This design was run with modified .lib files in place of the original ASAP7 PDK's. Gate delays, capacitances and power were changed (see the excerpt below), so these are not the results of the original ASAP7. The PDK's .lef, .gds and wire RC files are unchanged.

<file path="src/rtl/sw_debounce_capture.sv">
// Debounces a bank of raw board switches on a shared sample tick and captures
// sticky rise/fall event flags with a registered, per-bit-enabled interrupt.
module sw_debounce_capture #(
    parameter int WIDTH        = 16,
    parameter int TICK_DIV     = 100000,
    parameter int STABLE_TICKS = 4
) (
    input  logic             i_clk,
    input  logic             i_rst,
    input  logic [WIDTH-1:0] i_sw,
    input  logic [WIDTH-1:0] i_clr_rise,
    input  logic [WIDTH-1:0] i_clr_fall,
    input  logic [WIDTH-1:0] i_irq_en,
    output logic [WIDTH-1:0] o_state,
    output logic [WIDTH-1:0] o_rise,
    output logic [WIDTH-1:0] o_fall,
    output logic             o_irq
);

    localparam int PW = (TICK_DIV > 1) ? $clog2(TICK_DIV) : 1;
    localparam logic [PW-1:0] PRESC_MAX = PW'(TICK_DIV - 1);
    localparam logic [3:0] CNT_LAST = 4'(STABLE_TICKS - 1);

    logic [WIDTH-1:0] sync1_q, sync1_d;
    logic [WIDTH-1:0] sync2_q, sync2_d;
    logic [PW-1:0]    presc_q, presc_d;
    logic [3:0]       cnt_q [WIDTH];
    logic [3:0]       cnt_d [WIDTH];
    logic [WIDTH-1:0] state_q, state_d;
    logic [WIDTH-1:0] rise_q, rise_d;
    logic [WIDTH-1:0] fall_q, fall_d;
    logic             irq_q, irq_d;
    logic             tick;

    assign tick = (presc_q == PRESC_MAX);

    always_comb begin
        sync1_d = i_sw;
        sync2_d = sync1_q;
        presc_d = tick ? '0 : presc_q + 1'b1;
        state_d = state_q;
        for (int n = 0; n < WIDTH; n++) begin
            cnt_d[n] = cnt_q[n];
            // Any agreement between input and accepted level restarts the count.
            if (sync2_q[n] == state_q[n]) begin
                cnt_d[n] = 4'd0;
            end else if (tick) begin
                if (cnt_q[n] == CNT_LAST) begin
                    state_d[n] = sync2_q[n];
                    cnt_d[n]   = 4'd0;
                end else begin
                    cnt_d[n] = cnt_q[n] + 4'd1;
                end
            end
        end
        // Set wins over a coincident clear.
        rise_d = (rise_q & ~i_clr_rise) | (state_d & ~state_q);
        fall_d = (fall_q & ~i_clr_fall) | (~state_d & state_q);
        irq_d  = |((rise_q | fall_q) & i_irq_en);
    end

    always_ff @(posedge i_clk) begin
        if (i_rst) begin
            sync1_q <= '0;
            sync2_q <= '0;
            presc_q <= '0;
            state_q <= '0;
            rise_q  <= '0;
            fall_q  <= '0;
            irq_q   <= 1'b0;
            for (int n = 0; n < WIDTH; n++) begin
                cnt_q[n] <= 4'd0;
            end
        end else begin
            sync1_q <= sync1_d;
            sync2_q <= sync2_d;
            presc_q <= presc_d;
            state_q <= state_d;
            rise_q  <= rise_d;
            fall_q  <= fall_d;
            irq_q   <= irq_d;
            for (int n = 0; n < WIDTH; n++) begin
                cnt_q[n] <= cnt_d[n];
            end
        end
    end

    assign o_state = state_q;
    assign o_rise  = rise_q;
    assign o_fall  = fall_q;
    assign o_irq   = irq_q;

endmodule

</file>
<file path="config.mk">
export PLATFORM = asap7
export DESIGN_NAME = sw_debounce_capture
export DESIGN_NICKNAME = d
export VERILOG_FILES = /design/src/rtl/sw_debounce_capture.sv
export SDC_FILE = /design/constraint.sdc
export NUM_CORES = 1
export LEC_CHECK = 0
export ABC_AREA = 0
export BC_NLDM_LIB_FILES = /design/modified/asap7sc7p5t_AO_RVT_FF_nldm_211120.lib /design/modified/asap7sc7p5t_INVBUF_RVT_FF_nldm_220122.lib /design/modified/asap7sc7p5t_OA_RVT_FF_nldm_211120.lib /design/modified/asap7sc7p5t_SIMPLE_RVT_FF_nldm_211120.lib /design/modified/asap7sc7p5t_SEQ_RVT_FF_nldm_220123.lib
export BUFFER_PORTS_ARGS = -buffer_cell BUFx2_ASAP7_75t_R
export CAP_MARGIN = 10
export CORE_AREA = 2 2 21 21.2
export CORNER = BC
export DETAILED_ROUTE_END_ITERATION = 8
export DIE_AREA = 0 0 23 23.2
export GPL_TIMING_DRIVEN = 0
export SLEW_MARGIN = 20
export SYNTH_ARGS = -nofsm -noshare
export SYNTH_HDL_FRONTEND = slang
export SYNTH_SLANG_ARGS = --single-unit
</file>
<file path="constraint.sdc">
# times in ps, capacitances in fF
create_clock -name i_clk -period 220 [get_ports i_clk]
set_clock_uncertainty 5 [all_clocks]
set_input_delay 22 -clock i_clk [delete_from_list [all_inputs] [get_ports i_clk]]
set_output_delay 22 -clock i_clk [all_outputs]
set_load 1 [all_outputs]
</file>
<file path="asap7_excerpts/config.mk">
# From asap7/config.mk (excerpt)
# A value set with ?= is a default, which the design's own settings replace.
export DONT_USE_CELLS          = *x1p*_ASAP7* *xp*_ASAP7*
export DONT_USE_CELLS          += SDF* ICG*
export IO_PLACER_H             ?= M4
export IO_PLACER_V             ?= M5
export MIN_ROUTING_LAYER       ?= M2
export MIN_CLK_ROUTING_LAYER   ?= M4
export MAX_ROUTING_LAYER       ?= M7
</file>
<file path="asap7_excerpts/tech.lef">
# From asap7/lef/asap7_tech_1x_201209.lef (excerpt)
LAYER M2
  TYPE ROUTING ;
  DIRECTION HORIZONTAL ;
  WIDTH 0.018 ;
  PITCH 0.045 0.036 ;
END M2
LAYER M3
  TYPE ROUTING ;
  DIRECTION VERTICAL ;
  PITCH 0.036 ;
  WIDTH 0.018 ;
END M3
LAYER M4
  TYPE ROUTING ;
  DIRECTION HORIZONTAL ;
  PITCH 0.048 ;
  WIDTH 0.024 ;
END M4
LAYER M5
  TYPE ROUTING ;
  DIRECTION VERTICAL ;
  PITCH 0.048 ;
  WIDTH 0.024 ;
END M5
LAYER M6
  TYPE ROUTING ;
  DIRECTION HORIZONTAL ;
  PITCH 0.064 ;
  WIDTH 0.032 ;
END M6
LAYER M7
  TYPE ROUTING ;
  DIRECTION VERTICAL ;
  PITCH 0.064 ;
  WIDTH 0.032 ;
  TYPE ROUTING ;
  DIRECTION VERTICAL ;
END M7
# From asap7/lef/asap7sc7p5t_28_R_1x_220121a.lef (excerpt)
SITE asap7sc7p5t
  CLASS CORE ;
  SIZE 0.054 BY 0.270 ;
END asap7sc7p5t
</file>
<file path="asap7_excerpts/setRC.tcl">
# From asap7/setRC.tcl (excerpt)
# Resistance in kohm and capacitance in fF, per um of wire. Final timing uses extracted values instead.
set_layer_rc -layer M2 -resistance 4.62311E-02 -capacitance 1.84542E-01
set_layer_rc -layer M3 -resistance 3.63251E-02 -capacitance 1.53955E-01
set_layer_rc -layer M4 -resistance 2.03083E-02 -capacitance 1.89434E-01
set_layer_rc -layer M5 -resistance 1.93005E-02 -capacitance 1.71593E-01
set_layer_rc -layer M6 -resistance 1.18619E-02 -capacitance 1.76146E-01
set_layer_rc -layer M7 -resistance 1.25311E-02 -capacitance 1.47030E-01
set_wire_rc -signal -resistance 3.23151E-02 -capacitance 1.73323E-01
set_wire_rc -clock -resistance 5.13971E-02 -capacitance 1.44549E-01
</file>
<file path="asap7_excerpts/modified/cells.lib">
/* Modified .lib (not the original ASAP7 values) */
/* Excerpt of the modified library that the flow read. Cells: for some kinds of gate, the type with
   the most instances after synthesis of the first run. It also covers part of the worst setup path
   after synthesis of the first run. Delay tables are given for some arcs of that path, cut to the
   rows and columns near its slews and loads. The other tables are samples, cut to their first index
   points. All files have the units and conditions of the first. Other cells, attributes and tables
   are omitted. */
/* /design/modified/asap7sc7p5t_AO_RVT_FF_nldm_211120.lib (modified) */
library (asap7sc7p5t_AO_RVT_FF_nldm_211120) {
  delay_model : table_lookup;
  capacitive_load_unit (1,ff);
  leakage_power_unit : "1pW";
  time_unit : "1ps";
  voltage_unit : "1V";
  nom_voltage : 0.77;
  lu_table_template (delay_template_7x7_x1) {
    variable_1 : input_net_transition;
    variable_2 : total_output_net_capacitance;
  }
  cell (AO21x1_ASAP7_75t_R) {
    area : 0.08748;
    leakage_power () {
      value : 150.088;
    }
    pin (Y) {
      direction : output;
      function : "(A1 * A2) + (B)";
      max_capacitance : 46.08;
      timing () {
        related_pin : "A1";
        timing_sense : positive_unate;
        timing_type : combinational;
        cell_rise (delay_template_7x7_x1) {
          index_1 ("5, 10, 20");
          index_2 ("0.72, 1.44, 2.88");
          values ( \
            "13.5361, 16.0332, 20.5059", \
            "14.4999, 17.0011, 21.4678", \
            "16.0956, 18.6426, 23.1569" \
          );
        }
      }
    }
    pin (A1) {
      direction : input;
      capacitance : 0.570407;
    }
    pin (A2) {
      direction : input;
      capacitance : 0.583439;
    }
    pin (B) {
      direction : input;
      capacitance : 0.583706;
    }
  }
}
/* /design/modified/asap7sc7p5t_INVBUF_RVT_FF_nldm_220122.lib (modified) */
library (asap7sc7p5t_INVBUF_RVT_FF_nldm_211120) {
  lu_table_template (delay_template_7x7_x1) {
    variable_1 : input_net_transition;
    variable_2 : total_output_net_capacitance;
  }
  cell (BUFx2_ASAP7_75t_R) {
    area : 0.0729;
    leakage_power () {
      value : 171.348;
    }
    pin (Y) {
      direction : output;
      function : "A";
      max_capacitance : 92.16;
      timing () {
        related_pin : "A";
        timing_sense : positive_unate;
        timing_type : combinational;
        cell_rise (delay_template_7x7_x1) {
          index_1 ("5, 10, 20");
          index_2 ("1.44, 2.88, 5.76");
          values ( \
            "9.62475, 11.3593, 14.4352", \
            "10.7812, 12.5114, 15.5891", \
            "12.8308, 14.5502, 17.62" \
          );
        }
      }
    }
    pin (A) {
      direction : input;
      capacitance : 0.582812;
    }
  }
  cell (INVx1_ASAP7_75t_R) {
    area : 0.04374;
    leakage_power () {
      value : 78.605;
    }
    pin (Y) {
      direction : output;
      function : "!A";
      max_capacitance : 46.08;
      timing () {
        related_pin : "A";
        timing_sense : negative_unate;
        timing_type : combinational;
        cell_rise (delay_template_7x7_x1) {
          index_1 ("5, 10, 20");
          index_2 ("0.72, 1.44, 2.88");
          values ( \
            "4.01549, 5.54232, 8.53211", \
            "5.15819, 6.84248, 9.8188", \
            "6.77535, 9.01259, 12.538" \
          );
        }
      }
    }
    pin (A) {
      direction : input;
      capacitance : 0.615344;
    }
  }
}
/* /design/modified/asap7sc7p5t_OA_RVT_FF_nldm_211120.lib (modified) */
library (asap7sc7p5t_OA_RVT_FF_nldm_211120) {
  lu_table_template (delay_template_7x7_x1) {
    variable_1 : input_net_transition;
    variable_2 : total_output_net_capacitance;
  }
  power_lut_template (power_template_7x7_x1) {
    variable_1 : input_transition_time;
    variable_2 : total_output_net_capacitance;
  }
  cell (OAI21x1_ASAP7_75t_R) {
    area : 0.11664;
    leakage_power () {
      value : 134.615;
    }
    pin (Y) {
      direction : output;
      function : "(!A1 * !A2) + (!B)";
      max_capacitance : 46.08;
      timing () {
        related_pin : "A1";
        timing_sense : negative_unate;
        timing_type : combinational;
        cell_rise (delay_template_7x7_x1) {
          index_1 ("5, 10");
          index_2 ("0.72, 1.44");
          values ( \
            "7.92906, 9.92164", \
            "9.4947, 11.456" \
          );
        }
      }
      internal_power () {
        related_pin : "B";
        when : "(!A1 * A2)";
        rise_power (power_template_7x7_x1) {
          index_1 ("5, 10, 20");
          index_2 ("0.72, 1.44");
          values ( \
            "0.520064, 0.53012", \
            "0.508016, 0.514084", \
            "0.50816, 0.512765" \
          );
        }
      }
    }
    pin (A1) {
      direction : input;
      capacitance : 1.07811;
    }
    pin (A2) {
      direction : input;
      capacitance : 0.93866;
    }
    pin (B) {
      direction : input;
      capacitance : 1.19963;
    }
  }
}
/* /design/modified/asap7sc7p5t_SIMPLE_RVT_FF_nldm_211120.lib (modified) */
library (asap7sc7p5t_SIMPLE_RVT_FF_nldm_250407) {
  lu_table_template (delay_template_7x7) {
    variable_1 : input_net_transition;
    variable_2 : total_output_net_capacitance;
  }
  power_lut_template (power_template_7x7) {
    variable_1 : input_transition_time;
    variable_2 : total_output_net_capacitance;
  }
  cell (AND2x2_ASAP7_75t_R) {
    area : 0.08748;
    cell_leakage_power : 106.926;
    leakage_power () {
      value : 106.926;
    }
    pin (Y) {
      direction : output;
      function : "(A * B)";
      max_capacitance : 92.16;
      timing () {
        related_pin : "B";
        timing_sense : positive_unate;
        timing_type : combinational;
        cell_rise (delay_template_7x7) {
          index_1 ("5, 10");
          index_2 ("1.44, 2.88");
          values ( \
            "13.825, 16.2108", \
            "15.207, 17.5825" \
          );
        }
      }
      internal_power () {
        related_pin : "B";
        rise_power (power_template_7x7) {
          index_1 ("5, 10");
          index_2 ("1.44, 2.88, 5.76");
          values ( \
            "0.739167, 0.76385, 0.787608", \
            "0.72799, 0.749565, 0.775727" \
          );
        }
      }
    }
    pin (A) {
      direction : input;
      capacitance : 0.531595;
    }
    pin (B) {
      direction : input;
      capacitance : 0.54239;
    }
  }
  cell (NAND2x1_ASAP7_75t_R) {
    area : 0.08748;
    cell_leakage_power : 100.041;
    leakage_power () {
      value : 100.041;
    }
    pin (Y) {
      direction : output;
      function : "(!A) + (!B)";
      max_capacitance : 46.08;
      timing () {
        related_pin : "A";
        timing_sense : negative_unate;
        timing_type : combinational;
        cell_rise (delay_template_7x7) {
          index_1 ("5, 10, 20");
          index_2 ("0.72, 1.44, 2.88");
          values ( \
            "7.98759, 10.0499, 14.0588", \
            "9.6758, 11.7504, 15.7866", \
            "12.6631, 15.1316, 19.3269" \
          );
        }
      }
    }
    pin (A) {
      direction : input;
      capacitance : 1.13293;
    }
    pin (B) {
      direction : input;
      capacitance : 1.13458;
    }
  }
  cell (NOR2x1_ASAP7_75t_R) {
    area : 0.08748;
    cell_leakage_power : 98.168;
    leakage_power () {
      value : 98.168;
    }
    pin (Y) {
      direction : output;
      function : "(!A * !B)";
      max_capacitance : 46.08;
      timing () {
        related_pin : "A";
        timing_sense : negative_unate;
        timing_type : combinational;
        cell_rise (delay_template_7x7) {
          index_1 ("5, 10, 20");
          index_2 ("0.72, 1.44");
          values ( \
            "6.58985, 8.42458", \
            "7.77353, 9.66682", \
            "9.29849, 11.5558" \
          );
        }
      }
    }
    pin (A) {
      direction : input;
      capacitance : 0.806186;
    }
    pin (B) {
      direction : input;
      capacitance : 0.817101;
    }
  }
  cell (OR3x1_ASAP7_75t_R) {
    area : 0.08748;
    cell_leakage_power : 90.2803;
    leakage_power () {
      value : 90.2803;
    }
    pin (Y) {
      direction : output;
      function : "(A) + (B) + (C)";
      max_capacitance : 46.08;
      timing () {
        related_pin : "B";
        timing_sense : positive_unate;
        timing_type : combinational;
        cell_fall (delay_template_7x7) {
          index_1 ("20, 40, 80");
          index_2 ("2.88, 5.76");
          values ( \
            "32.8078, 41.0919", \
            "36.9926, 45.4265", \
            "43.3569, 51.9001" \
          );
        }
      }
    }
    pin (A) {
      direction : input;
      capacitance : 0.705991;
    }
    pin (B) {
      direction : input;
      capacitance : 0.662242;
    }
    pin (C) {
      direction : input;
      capacitance : 0.697969;
    }
  }
  cell (OR4x2_ASAP7_75t_R) {
    area : 0.11664;
    pin (Y) {
      direction : output;
      function : "(A) + (B) + (C) + (D)";
      max_capacitance : 92.16;
      timing () {
        related_pin : "C";
        timing_sense : positive_unate;
        timing_type : combinational;
        cell_fall (delay_template_7x7) {
          index_1 ("10, 20, 40");
          index_2 ("1.44, 2.88, 5.76, 11.52");
          values ( \
            "35.8877, 39.5568, 45.4312, 55.0526", \
            "37.8246, 41.4923, 47.3667, 56.9908", \
            "41.607, 45.2819, 51.1659, 60.7863" \
          );
        }
      }
    }
    pin (A) {
      direction : input;
      capacitance : 0.709509;
    }
    pin (B) {
      direction : input;
      capacitance : 0.663088;
    }
    pin (C) {
      direction : input;
      capacitance : 0.660618;
    }
    pin (D) {
      direction : input;
      capacitance : 0.680092;
    }
  }
  cell (OR5x1_ASAP7_75t_R) {
    area : 0.11664;
    pin (Y) {
      direction : output;
      function : "(A) + (B) + (C) + (D) + (E)";
      max_capacitance : 46.08;
      timing () {
        related_pin : "A";
        timing_sense : positive_unate;
        timing_type : combinational;
        cell_fall (delay_template_7x7) {
          index_1 ("20, 40, 80");
          index_2 ("2.88, 5.76, 11.52");
          values ( \
            "41.0488, 50.5699, 67.0542", \
            "46.7298, 56.2455, 72.7968", \
            "55.0675, 64.751, 81.6148" \
          );
        }
      }
    }
    pin (A) {
      direction : input;
      capacitance : 0.612727;
    }
    pin (B) {
      direction : input;
      capacitance : 0.564276;
    }
    pin (C) {
      direction : input;
      capacitance : 0.562112;
    }
    pin (D) {
      direction : input;
      capacitance : 0.56255;
    }
    pin (E) {
      direction : input;
      capacitance : 0.606581;
    }
  }
  cell (XNOR2x2_ASAP7_75t_R) {
    area : 0.16038;
    cell_leakage_power : 322.623;
    leakage_power () {
      value : 322.623;
    }
    pin (Y) {
      direction : output;
      function : "(A * B) + (!A * !B)";
      max_capacitance : 92.16;
      timing () {
        related_pin : "B";
        timing_sense : non_unate;
        timing_type : combinational;
        cell_rise (delay_template_7x7) {
          index_1 ("20, 40, 80");
          index_2 ("1.44, 2.88");
          values ( \
            "19.0182, 20.7847", \
            "21.8275, 23.5958", \
            "25.8845, 27.6618" \
          );
        }
      }
    }
    pin (A) {
      direction : input;
      capacitance : 1.13635;
    }
    pin (B) {
      direction : input;
      capacitance : 1.06506;
    }
  }
}
/* /design/modified/asap7sc7p5t_SEQ_RVT_FF_nldm_220123.lib (modified) */
library (asap7sc7p5t_SEQ_RVT_FF_nldm_220123) {
  lu_table_template (delay_template_7x7) {
    variable_1 : input_net_transition;
    variable_2 : total_output_net_capacitance;
  }
  power_lut_template (passive_power_template_7x1) {
    variable_1 : input_transition_time;
  }
  cell (DFFHQNx1_ASAP7_75t_R) {
    area : 0.2916;
    leakage_power () {
      value : 244.131;
    }
    pin (QN) {
      direction : output;
      function : "IQN";
      max_capacitance : 46.08;
      timing () {
        related_pin : "CLK";
        timing_sense : non_unate;
        timing_type : rising_edge;
        cell_fall (delay_template_7x7) {
          index_1 ("5, 10");
          index_2 ("2.88, 5.76, 11.52");
          values ( \
            "40.7342, 49.417, 63.899", \
            "42.2331, 50.9149, 65.3826" \
          );
        }
      }
    }
    pin (CLK) {
      direction : input;
      capacitance : 0.469809;
      internal_power () {
        when : "(!D * !QN)";
        fall_power (passive_power_template_7x1) {
          index_1 ("5, 10");
          values ( \
            "0.569352, 0.564756" \
          );
        }
      }
    }
    pin (D) {
      direction : input;
      capacitance : 0.559215;
    }
    ff (IQN,IQNN) {
      clocked_on : "CLK";
      next_state : "!D";
    }
  }
}
</file>
(results with the modified .lib)
The excerpt's cells in the synthesized netlist of the first run
- cells by type (library cell ; number ; area of all instances (um^2)):
    DFFHQNx1 ; 162 ; 47.239
    INVx1 ; 120 ; 5.249
    AND2x2 ; 62 ; 5.424
    OAI21x1 ; 49 ; 5.715
    NOR2x1 ; 49 ; 4.287
    OR3x1 ; 46 ; 4.024
    BUFx2 ; 33 ; 2.406
    AO21x1 ; 28 ; 2.449
    NAND2x1 ; 22 ; 1.925
    XNOR2x2 ; 19 ; 3.047
    OR5x1 ; 11 ; 1.283
    OR4x2 ; 1 ; 0.117
    types not in the excerpt (14) ; 215 ; 23.620
    all cells ; 817 ; 106.784

Cell delays on the worst setup path before layout of the first run
Ideal clock, no wire load.
- path type: reg2reg
- launch clock arrival: 0.0 ps
- arc by arc (library cell ; timing arc ; edge in and out ; input transition (ps) ; fanout ; load capacitance (fF) ; arc delay (ps) ; output arrival (ps)):
    DFFHQNx1 ; CLK to QN ; rise to fall ; 0.0 ; 6 ; 4.66 ; 44.6 ; 44.6
    OR5x1 ; A to Y ; fall to fall ; 32.4 ; 6 ; 3.87 ; 47.8 ; 92.4
    OR4x2 ; C to Y ; fall to fall ; 30.8 ; 6 ; 4.30 ; 46.4 ; 138.9
    OR3x1 ; B to Y ; fall to fall ; 22.1 ; 4 ; 3.17 ; 34.1 ; 172.9
    XNOR2x2 ; B to Y ; fall to rise ; 22.9 ; 1 ; 0.54 ; 18.3 ; 191.3
    AND2x2 ; B to Y ; rise to rise ; 5.1 ; 1 ; 0.56 ; 12.4 ; 203.7
- arrival time: 203.7 ps
- data required time: 200.3 ps
- slack: -3.3 ps

(results with the modified .lib)
==> run_summary.xml, run 1 <==
<?xml version="1.0" encoding="UTF-8"?>
<metrics>
  <group name="cts">
    <metric name="worstSkewPairLatency" unit="ps">47</metric>
    <metric name="tritoncts" unit="">done</metric>
    <metric name="max-clock-path-buffers" unit="">2</metric>
    <metric name="numCtsBuffers" unit="">17</metric>
    <metric name="worst_setup_hold_path_clk_slew" unit="ps">12</metric>
    <metric name="htree_levels" unit="">4</metric>
    <metric name="num_clock_sinks" unit="">162</metric>
    <metric name="clock_tree.root_cell" unit="">BUFx4</metric>
  </group>
  <group name="cells_and_area">
    <metric name="num_antenna_cells" unit="">0</metric>
    <metric name="area.growth.synth_to_final" unit="%">26.11</metric>
    <metric name="layout.nets" unit="">1153</metric>
    <metric name="finalNonFillerCells" unit="">1239</metric>
    <metric name="post_route_cells_drive_above_1_share" unit="%">42.22</metric>
    <metric name="layout.cell_area.non_filler" unit="um^2">134.7</metric>
  </group>
  <group name="die">
    <metric name="dieArea" unit="um^2">533.6</metric>
    <metric name="placement_rows" unit="">70</metric>
    <metric name="dieHeight" unit="um">23.20</metric>
    <metric name="start_util" unit="%">29.89</metric>
    <metric name="die-width" unit="um">23</metric>
    <metric name="boundaryPins" unit="">115</metric>
    <metric name="design.core.area" unit="um^2">357.2</metric>
  </group>
  <group name="route">
    <metric name="dr_total_vias" unit="">8486</metric>
    <metric name="drt-pass1-iter-count" unit="">4</metric>
    <metric name="detail_route.drc_violations" unit="">0</metric>
    <metric name="drt-initial-drc-count" unit="">169</metric>
    <metric name="antenna_violating_nets_post_route" unit="">0</metric>
    <metric name="vias_per_cell" unit="">6.849</metric>
    <metric name="wl_per_cell" unit="um">2.386</metric>
    <metric name="wirelength" unit="um">2956</metric>
  </group>
  <group name="global_routing">
    <metric name="total_routing_resource_utilization_after_global_routing" unit="%">6.469</metric>
    <metric name="grt_start_max_net_pins" unit="">17</metric>
    <metric name="globalRouteOverflowTotal" unit="">0</metric>
    <metric name="grt_first_pass_wirelength" unit="um">4267</metric>
    <metric name="via_count_of_the_first_global_routing_pass" unit="">7635</metric>
  </group>
  <group name="placement">
    <metric name="detailed_place_hpwl" unit="um">2100</metric>
    <metric name="place_area" unit="um^2">119.1</metric>
    <metric name="dp.cells" unit="">1070</metric>
    <metric name="numPortBuffers" unit="">113</metric>
    <metric name="finalWeightedCongestion" unit="">0.5662</metric>
  </group>
  <group name="critical_path">
    <metric name="cp_common_cell" unit="">BUFx2</metric>
    <metric name="worstSetupEndpointType" unit="">register</metric>
    <metric name="path_cells" unit="">BUFx3 &gt; OR4x1 &gt; NOR2x1 &gt; AND4x1 &gt; BUFx2 &gt; BUFx2 &gt; XNOR2x2 &gt; AND2x2</metric>
    <metric name="worst-path-buf-inv" unit="">3</metric>
    <metric name="critical_path.max_stage_delay" unit="ps">41</metric>
    <metric name="critical-path-slowest-cell" unit="">DFFHQNx2</metric>
    <metric name="worstSetupPathDepth" unit="">8</metric>
    <metric name="timing.critical_path.max_delay_family" unit="">simple AND/OR/NAND/NOR gates</metric>
    <metric name="cp_max_fo" unit="">10</metric>
    <metric name="worstPathArrival" unit="ps">252</metric>
    <metric name="worst_setup_path_start_kind" unit="">register</metric>
    <metric name="cp.required" unit="ps">251</metric>
    <metric name="criticalPathCategory" unit="">register to register</metric>
    <metric name="reg2reg_depth" unit="">8</metric>
  </group>
  <group name="power">
    <metric name="power_switching" unit="W">0.0004989</metric>
    <metric name="power.leakage" unit="nW">146.9</metric>
    <metric name="power.switching_fraction" unit="%">24.41</metric>
    <metric name="clock_power_share" unit="%">49.8</metric>
    <metric name="irDropWorstVdd" unit="mV">5.649</metric>
    <metric name="internal-power" unit="W">0.001545</metric>
    <metric name="share_comb_of_total_power" unit="%">6.9</metric>
    <metric name="pwr-share-seq" unit="%">43.3</metric>
    <metric name="power_density" unit="nW/um^2">15180</metric>
  </group>
  <group name="logic_synthesis">
    <metric name="area_fraction_of_the_dominant_cell_type_after_synthesis" unit="%">44.24</metric>
    <metric name="post_synth_most_frequent_cells" unit="">DFFHQNx1 (162), INVx1 (120), AND2x2 (62)</metric>
    <metric name="synthesis.instances" unit="">817</metric>
    <metric name="synth.most_common_cell" unit="">DFFHQNx1</metric>
    <metric name="synth_top_area_cell" unit="">DFFHQNx1</metric>
    <metric name="synth.distinct_cells" unit="">26</metric>
    <metric name="ys_dominant_reg_cell" unit="">DFFHQNx1</metric>
    <metric name="average_size_of_a_mapped_cell" unit="um^2">0.1307</metric>
    <metric name="synth-seq-cells" unit="">162</metric>
    <metric name="synth.area.top_cells" unit="">DFFHQNx1 (44%), OAI21x1 (5.4%), AND2x2 (5.1%)</metric>
    <metric name="synth.yosys.seq_area_share" unit="%">44.24</metric>
    <metric name="synth.cell_area" unit="um^2">106.8</metric>
    <metric name="asyncSetResetFlopFracSynth" unit="%">0</metric>
    <metric name="postSynthNetCount" unit="">883</metric>
    <metric name="yosys_warnings" unit="">1</metric>
  </group>
  <group name="timing">
    <metric name="final.period_utilization" unit="%">100.0</metric>
    <metric name="maxClockFrequency" unit="MHz">4544</metric>
    <metric name="layout_setup_ws" unit="ps">-0.06034</metric>
    <metric name="maxSlewViolCount" unit="">0</metric>
    <metric name="finalHoldViolations" unit="">0</metric>
    <metric name="max_slew_margin" unit="%">83.99</metric>
    <metric name="setup_viol_count_final" unit="">1</metric>
    <metric name="rsz0062_at_grt" unit="">yes</metric>
    <metric name="finalWorstPathRequiredPeriod" unit="ps">220.1</metric>
    <metric name="max_slew.worst_pin.slew" unit="ps">51.25</metric>
  </group>
  <group name="outcome">
    <metric name="status" unit="">finished, violations left</metric>
    <metric name="failed_checks" unit="">negative setup slack</metric>
  </group>
  <group name="hold_path">
    <metric name="min_delay_path_depth" unit="">3</metric>
    <metric name="min-delay-path-class" unit="">input pin to register</metric>
  </group>
  <group name="flow_run">
    <metric name="cap_violations" unit="">0</metric>
  </group>
</metrics>
-- final cells by class --
type	instances	area (um^2)
clock inverter	10	0.9623
fill	1778	222.5
timing repair buffer	251	18.56
inverter	120	5.249
multi-input combinational	501	51.83
buffer	34	2.829
sequential	162	47.28
clock buffer	21	3.864
tap	140	4.082
-- final timing paths --
check / start / endpoint / slack, ps
worst min register to register: sync1_q[12] / sync2_q[12] / 23
worst min-delay path: i_rst / o_fall[2] / 2
worst max-delay path: presc_q[0] / cnt_q[0][12] / -0.06
worst max register to register: presc_q[0] / cnt_q[0][12] / -0.06
-- tightest hold or removal path: stages --
cell,delay [ps]
BUFx2,15
OR3x1,19
OAI21x1,7
-- sequential cells by signal, indices dropped and copies added (netlist names) --
signal / count
o_rise: 16
o_fall: 16
cnt_q: 64
sync2_q: 16
o_state: 16
o_irq: 1
sync1_q: 16
presc_q: 17
-- cells by family after synthesis --
logic type | count (synthesis) | synth area share [%]
xor gates and xnor gates | 35 | 5.257
AOI/OAI and AO/OA | 134 | 13.83
and+or+nand+nor | 332 | 29.42
DFF | 162 | 44.24
buffers and inverters | 154 | 7.250
-- routing by layer --
layer  vias up  GRT usage, %  wire length (um)
M7           -             0                 0
M6           0             0                 0
M5           0         1.774               111
M4          94         2.297               270
M3         478         13.02              1416
M2        4588         14.33              1157
M1        3326             -                 -
-- metrics by stage --
stage | setup slack [ps] | setup TNS [ps] | util [%] | hold WS [ps] | power, W
floorplan | -2.428 | -4.703 | - | 18.67 | 0.0009566
global placement | -28.39 | -1076 | 33.35 | 25.64 | 0.0009994
detailed placement | -28.33 | -1156 | 33.35 | 25.72 | 0.0009995
CTS | 0.06045 | 0 | 37.45 | 0.2330 | 0.002052
global route | -5.219 | -56.78 | 37.70 | 0.1932 | 0.002088
finish | -0.06034 | -0.06034 | 37.70 | 2.271 | 0.002044
-- cell usage in the layout, fill, tap and decap left out, types with 28 or more instances in the layout --
| master | n |
|---|---|
| AND3x1 | 48 |
| OAI21x1 | 49 |
| AO21x1 | 28 |
| OR3x1 | 45 |
| INVx1 | 120 |
| AND4x1 | 41 |
| BUFx2 | 263 |
| AND2x2 | 62 |
| NOR2x1 | 49 |
| OR4x1 | 33 |
| DFFHQNx1 | 159 |
-- power by group through the flow --
| stage | combinational (W) | clock [W] | sequential (W) |
|---|---|---|---|
| floorplan | 0.0000478 | 0 | 0.000909 |
| global placement | 0.0000895 | 0 | 0.000910 |
| detailed placement | 0.0000898 | 0 | 0.000910 |
| CTS | 0.000142 | 0.00102 | 0.000886 |
| global route | 0.000148 | 0.00106 | 0.000884 |
| finish | 0.000142 | 0.00102 | 0.000885 |
-- what timing repair did --
| item | in CTS | in global routing |
|---|---|---|
| hold buffers | 122 | 1 |
| endpoints found under the setup margin | 78 | 79 |
| gates cloned | 0 | 2 |
| setup buffers | 9 | 4 |
| hold endpoints to repair | 48 | 1 |
| resized for setup | 8 | 15 |
| pin swaps | 5 | 10 |
Power figures use the tool's default switching activity.
==> run 2, diff against run 1 <==
BUFFER_PORTS_ARGS = not set   (was -buffer_cell BUFx2_ASAP7_75t_R)
DONT_BUFFER_PORTS = 1   (was not set)
(results with the modified .lib)
==> run_summary.xml, run 2 (synthesis gave the netlist of run 1 again) <==
<?xml version="1.0" encoding="UTF-8"?>
<metrics>
  <group name="critical_path">
    <metric name="worstPathArrival" unit="ps">259</metric>
    <metric name="reg2reg_depth" unit="">6</metric>
    <metric name="cp_max_fo" unit="">4</metric>
    <metric name="worstSetupEndpointType" unit="">register</metric>
    <metric name="cp.required" unit="ps">256</metric>
    <metric name="worst_setup_path_start_kind" unit="">register</metric>
    <metric name="criticalPathCategory" unit="">register to register</metric>
  </group>
  <group name="cells_and_area">
    <metric name="num_antenna_cells" unit="">0</metric>
    <metric name="number_of_flip_flops_in_the_largest_register" unit="">64</metric>
    <metric name="num-fill-cells" unit="">1703</metric>
    <metric name="multiInputGateArea" unit="um^2">51.83</metric>
    <metric name="layout_top_registers" unit="">cnt_q x64, presc_q x17</metric>
    <metric name="commonest_non_fill_non_tap_cell_in_the_layout" unit="">BUFx2</metric>
    <metric name="area.growth.synth_to_final" unit="%">22.24</metric>
    <metric name="max_flop_register" unit="">cnt_q</metric>
    <metric name="layout.cells.most_common_list" unit="">BUFx2 (196), DFFHQNx1 (157), INVx1 (120), AND2x2 (62)</metric>
    <metric name="layout.nets" unit="">1093</metric>
    <metric name="seq_area" unit="um^2">47.31</metric>
    <metric name="post_route_cells_drive_above_1_share" unit="%">39.08</metric>
    <metric name="post-route-util" unit="%">36.54</metric>
  </group>
  <group name="die">
    <metric name="boundaryPins" unit="">115</metric>
    <metric name="dieHeight" unit="um">23.20</metric>
    <metric name="start_util" unit="%">29.89</metric>
    <metric name="design.core.area" unit="um^2">357.2</metric>
    <metric name="die-width" unit="um">23</metric>
    <metric name="dieArea" unit="um^2">533.6</metric>
    <metric name="placement_rows" unit="">70</metric>
  </group>
  <group name="cts">
    <metric name="tritoncts" unit="">done</metric>
    <metric name="worst_setup_hold_path_clk_slew" unit="ps">10</metric>
    <metric name="num_clock_sinks" unit="">162</metric>
    <metric name="max-clock-path-buffers" unit="">2</metric>
    <metric name="htree_levels" unit="">4</metric>
    <metric name="clock_tree.root_cell" unit="">BUFx4</metric>
    <metric name="worstSkewPairLatency" unit="ps">47</metric>
    <metric name="numCtsBuffers" unit="">17</metric>
  </group>
  <group name="timing">
    <metric name="finalWorstPathRequiredPeriod" unit="ps">223.5</metric>
    <metric name="max_slew_margin" unit="%">84.79</metric>
    <metric name="fin_hold_ws" unit="ps">2.785</metric>
    <metric name="max_slew.worst_pin.slew" unit="ps">48.66</metric>
    <metric name="setup_viol_count_final" unit="">15</metric>
    <metric name="timing.setup.tns" unit="ps">-26.90</metric>
    <metric name="maxSlewViolCount" unit="">0</metric>
    <metric name="maxClockFrequency" unit="MHz">4475</metric>
    <metric name="final.period_utilization" unit="%">101.6</metric>
    <metric name="rsz0062_at_grt" unit="">yes</metric>
    <metric name="layout_setup_ws" unit="ps">-3.488</metric>
    <metric name="finalHoldViolations" unit="">0</metric>
  </group>
  <group name="route">
    <metric name="dr_total_vias" unit="">8206</metric>
    <metric name="drt-pass1-iter-count" unit="">4</metric>
    <metric name="vias_per_cell" unit="">6.960</metric>
    <metric name="drt-initial-drc-count" unit="">123</metric>
    <metric name="antenna_violating_nets_post_route" unit="">0</metric>
    <metric name="detail_route.drc_violations" unit="">0</metric>
    <metric name="wirelength" unit="um">2942</metric>
    <metric name="wl_per_cell" unit="um">2.495</metric>
  </group>
  <group name="outcome">
    <metric name="failed_checks" unit="">negative setup slack</metric>
    <metric name="status" unit="">finished, violations left</metric>
  </group>
  <group name="placement">
    <metric name="dp_slack" unit="ps">-29.92</metric>
    <metric name="finalWeightedCongestion" unit="">0.5616</metric>
    <metric name="detailed_place_hpwl" unit="um">2086</metric>
    <metric name="numPortBuffers" unit="">0</metric>
  </group>
  <group name="power">
    <metric name="pwr-share-seq" unit="%">44.6</metric>
    <metric name="power.leakage" unit="nW">141.2</metric>
    <metric name="internal-power" unit="W">0.001491</metric>
    <metric name="irDropWorstVdd" unit="mV">4.994</metric>
    <metric name="clock_power_share" unit="%">48.9</metric>
    <metric name="power_density" unit="nW/um^2">15200</metric>
    <metric name="power_switching" unit="W">0.0004928</metric>
    <metric name="power.switching_fraction" unit="%">24.83</metric>
    <metric name="share_comb_of_total_power" unit="%">6.5</metric>
  </group>
  <group name="hold_path">
    <metric name="min-delay-path-class" unit="">input pin to register</metric>
    <metric name="min_delay_path_depth" unit="">5</metric>
  </group>
  <group name="global_routing">
    <metric name="total_routing_resource_utilization_after_global_routing" unit="%">6.534</metric>
    <metric name="grt_first_pass_wirelength" unit="um">4282</metric>
    <metric name="globalRouteOverflowTotal" unit="">0</metric>
    <metric name="via_count_of_the_first_global_routing_pass" unit="">7515</metric>
    <metric name="grt_start_max_net_pins" unit="">17</metric>
  </group>
  <group name="flow_run">
    <metric name="cap_violations" unit="">0</metric>
  </group>
</metrics>
-- run 2: changes by cell type in the layout (fill, tap and decap cells not counted), moves of 2 or more --
| cell | before | now |
|---|---|---|
| DFFHQNx2 | 3 | 5 |
| BUFx4f | 1 | 4 |
| BUFx8 | 2 | 0 |
| BUFx3 | 19 | 22 |
| INVx5 | 3 | 1 |
| DFFHQNx1 | 159 | 157 |
| BUFx6f | 4 | 2 |
| INVx3 | 1 | 6 |
| BUFx2 | 263 | 196 |
-- run 2: final timing paths --
kind	start	to	slack [ps]
worst max register to register	presc_q[1]	presc_q[16]	-3
worst max-delay path	presc_q[1]	presc_q[16]	-3
worst min-delay path	i_clr_rise[14]	o_rise[14]	3
worst min register to register	sync1_q[10]	sync2_q[10]	24
-- run 2: layout make-up --
type,instances,area share [%]
tap,140,3.127
timing repair buffer,191,10.88
sequential,162,36.24
clock buffer,19,2.692
buffer,34,2.379
clock inverter,12,0.9494
inverter,120,4.021
multi-input combinational,501,39.71
-- run 2: power by group through the flow --
stage	clock network, W	logic (W)	registers, W
CTS	0.000978	0.000130	0.000887
global placement	0	0.0000603	0.000910
detailed placement	0	0.0000604	0.000910
global route	0.00101	0.000136	0.000884
finish	0.000969	0.000130	0.000885
floorplan	0	0.0000478	0.000909
-- run 2: metal layers --
layer	up-vias	global-route usage, %	wire (um)
M3	451	13.34	1404
M2	4461	14.14	1132
M5	0	1.789	117
M4	88	2.463	288
M1	3206	-	-
M7	-	0	0
M6	0	0	0
-- run 2: through the flow --
| stage | std cells | power, W | area [um^2] |
|---|---|---|---|
| floorplan | 817 | 0.0009566 | 106.8 |
| global placement | 957 | 0.0009702 | 110.9 |
| detailed placement | 957 | 0.0009703 | 110.9 |
| CTS | 1174 | 0.001995 | 129.7 |
| global route | 1179 | 0.002030 | 130.5 |
| finish | 1179 | 0.001984 | 130.5 |
-- run 2: what timing repair did --
item | 4_1_cts | 5_1_grt
endpoints found under the setup margin | 82 | 66
endpoints found under the hold margin | 49 | 0
setup buffers | 13 | 4
pin swaps | 6 | 17
gates cloned | 0 | 1
hold buffers | 173 | 0
resized for setup | 17 | 12
-- run 2: worst max-delay path, cell delays in order, from the launching register on --
cell and delay, ps:
DFFHQNx2 41, OR5x2 49, BUFx3 13, OR4x2 38, OR3x2 34, OR3x1 24, AND3x2 12
==> run 3, diff against run 2 <==
TNS_END_PERCENT = 50   (was not set)
(results with the modified .lib)
==> run_summary.xml, run 3 (synthesis gave the netlist of run 1 again) <==
<?xml version="1.0" encoding="UTF-8"?>
<metrics>
  <group name="placement">
    <metric name="numPortBuffers" unit="">0</metric>
    <metric name="place_area" unit="um^2">110.9</metric>
    <metric name="dp_slack" unit="ps">-29.92</metric>
    <metric name="finalWeightedCongestion" unit="">0.5616</metric>
    <metric name="detailed_place_hpwl" unit="um">2086</metric>
  </group>
  <group name="outcome">
    <metric name="status" unit="">finished, violations left</metric>
    <metric name="failed_checks" unit="">negative setup slack</metric>
  </group>
  <group name="critical_path">
    <metric name="cp.required" unit="ps">252</metric>
    <metric name="rr_startpoint" unit="">presc_q[1]</metric>
    <metric name="worstSetupEndpointType" unit="">register</metric>
    <metric name="reg2reg_depth" unit="">7</metric>
    <metric name="regToRegEndpoint" unit="">o_rise[12]</metric>
    <metric name="criticalPathCategory" unit="">register to register</metric>
    <metric name="cp_max_fo" unit="">10</metric>
    <metric name="worstPathArrival" unit="ps">257</metric>
    <metric name="worst_setup_path_start_kind" unit="">register</metric>
    <metric name="ff2ff_setup_slack" unit="ps">-5</metric>
  </group>
  <group name="timing">
    <metric name="finalWorstPathRequiredPeriod" unit="ps">225.0</metric>
    <metric name="maxSlewViolCount" unit="">0</metric>
    <metric name="rsz0062_at_grt" unit="">yes</metric>
    <metric name="layout_setup_ws" unit="ps">-4.969</metric>
    <metric name="setup_viol_count_final" unit="">9</metric>
    <metric name="max_slew_margin" unit="%">84.64</metric>
    <metric name="maxClockFrequency" unit="MHz">4445</metric>
    <metric name="final.period_utilization" unit="%">102.3</metric>
    <metric name="max_slew.worst_pin.slew" unit="ps">49.15</metric>
    <metric name="finalHoldViolations" unit="">0</metric>
  </group>
  <group name="cts">
    <metric name="numCtsBuffers" unit="">17</metric>
    <metric name="max-clock-path-buffers" unit="">2</metric>
    <metric name="worst_setup_hold_path_clk_slew" unit="ps">10</metric>
    <metric name="clock_tree.root_cell" unit="">BUFx4</metric>
    <metric name="tritoncts" unit="">done</metric>
    <metric name="worstSkewPairLatency" unit="ps">48</metric>
    <metric name="htree_levels" unit="">4</metric>
    <metric name="num_clock_sinks" unit="">162</metric>
  </group>
  <group name="cells_and_area">
    <metric name="layout.nets" unit="">1093</metric>
    <metric name="post-route-util" unit="%">36.54</metric>
    <metric name="layout.cells.most_common_list" unit="">BUFx2 (195), DFFHQNx1 (157), INVx1 (120), AND2x2 (62)</metric>
    <metric name="commonest_non_fill_non_tap_cell_in_the_layout" unit="">BUFx2</metric>
    <metric name="layout.cell_area.non_filler" unit="um^2">130.5</metric>
    <metric name="max_flop_register" unit="">cnt_q</metric>
    <metric name="number_of_flip_flops_in_the_largest_register" unit="">64</metric>
    <metric name="num_antenna_cells" unit="">0</metric>
    <metric name="area.growth.synth_to_final" unit="%">22.23</metric>
    <metric name="post_route_cells_drive_above_1_share" unit="%">39.08</metric>
    <metric name="layout_top_registers" unit="">cnt_q x64, presc_q x17</metric>
  </group>
  <group name="global_routing">
    <metric name="total_routing_resource_utilization_after_global_routing" unit="%">6.536</metric>
    <metric name="via_count_of_the_first_global_routing_pass" unit="">7524</metric>
    <metric name="grt_start_max_net_pins" unit="">17</metric>
    <metric name="grt_first_pass_wirelength" unit="um">4281</metric>
    <metric name="globalRouteOverflowTotal" unit="">0</metric>
  </group>
  <group name="power">
    <metric name="irDropWorstVdd" unit="mV">4.982</metric>
    <metric name="power.leakage" unit="nW">141.2</metric>
    <metric name="power_density" unit="nW/um^2">15210</metric>
  </group>
  <group name="route">
    <metric name="wl_m3" unit="um">1420</metric>
    <metric name="drt-initial-drc-count" unit="">125</metric>
    <metric name="antenna_violating_nets_post_route" unit="">0</metric>
    <metric name="drt-pass1-iter-count" unit="">4</metric>
    <metric name="wl_m2" unit="um">1132</metric>
    <metric name="m4WireLength" unit="um">283</metric>
    <metric name="dr_total_vias" unit="">8266</metric>
    <metric name="wirelength" unit="um">2955</metric>
    <metric name="wl_per_cell" unit="um">2.506</metric>
    <metric name="vias_per_cell" unit="">7.011</metric>
    <metric name="detail_route.drc_violations" unit="">0</metric>
  </group>
  <group name="die">
    <metric name="placement_rows" unit="">70</metric>
    <metric name="start_util" unit="%">29.89</metric>
    <metric name="die-width" unit="um">23</metric>
    <metric name="design.core.area" unit="um^2">357.2</metric>
    <metric name="boundaryPins" unit="">115</metric>
    <metric name="dieArea" unit="um^2">533.6</metric>
    <metric name="dieHeight" unit="um">23.20</metric>
  </group>
  <group name="hold_path">
    <metric name="min_delay_path_depth" unit="">5</metric>
    <metric name="worst_hold_path.endpoint" unit="">o_rise[14]</metric>
    <metric name="worstHoldStart" unit="">i_clr_rise[14]</metric>
    <metric name="min-delay-path-class" unit="">input pin to register</metric>
  </group>
  <group name="flow_run">
    <metric name="cap_violations" unit="">0</metric>
  </group>
</metrics>
run 3: cell count changes in the layout (fill, tap and decap cells not counted):
cell	delta
BUFx2	-1
BUFx3	+2
BUFx4f	-1
run 3: metal layers:
metal,track usage (%),vias up,part of all wire [%]
M3,13.33,450,48
M6,0,0,0
M1,-,3206,-
M4,2.456,90,9.6
M5,1.789,0,4.0
M2,14.17,4520,38
M7,0,-,0
run 3: layout make-up:
cell class	count	area [um^2]
flip-flops and latches	162	47.31
multi-input cells	501	51.83
clock inverters	12	1.239
clock buffers	19	3.514
repair buffers	191	14.20
well taps	140	4.082
inverters	120	5.249
plain buffers	34	3.091
fillers	1708	226.7
run 3: metrics by stage:
stage	power (W)	setup TNS [ps]	hold WS, ps	std cells
final	0.001985	-22.85	3.262	1179
after global routing	0.002029	-71.69	1.266	1179
after CTS	0.001994	-1.239	0.6694	1174
after detailed placement	0.0009703	-1237	18.92	957
after global placement	0.0009702	-1167	18.87	957
after floorplan	0.0009566	-4.703	18.67	817
run 3: worst max-delay path by stage:
stage	startpoint	to	slack (ps)	cells past startpoint
2_1_floorplan	presc_q[1]	presc_q[15]	-2	5
3_3_place_gp	presc_q[1]	o_rise[12]	-30	6
3_5_place_dp	presc_q[0]	o_rise[12]	-30	6
4_1_cts	presc_q[0]	o_rise[6]	-0.4	7
5_1_grt	presc_q[1]	o_rise[12]	-8	7
6_report	presc_q[1]	o_rise[12]	-5	7
run 3: timing repair:
action | in CTS | in global routing
setup buffers | 13 | 4
hold buffers | 173 | 0
hold endpoints to repair | 49 | 0
gates cloned | 0 | 1
endpoints found under the setup margin | 82 | 75
pin swaps | 6 | 23
gates resized for setup | 16 | 13
run 3: where the power goes:
group          leakage (nW)  switching [W]  internal, W
Clock                  8.33       0.000435     0.000534
Combinational          89.5      0.0000511    0.0000782
Sequential             43.4     0.00000641     0.000879
run 3: critical path: stages, from the launching register on:
cell and delay, ps:
DFFHQNx2 41, OR5x2 49, BUFx3 13, OR4x1 25, BUFx5 16, BUFx6f 14, OR4x1 37, NAND2x1 11
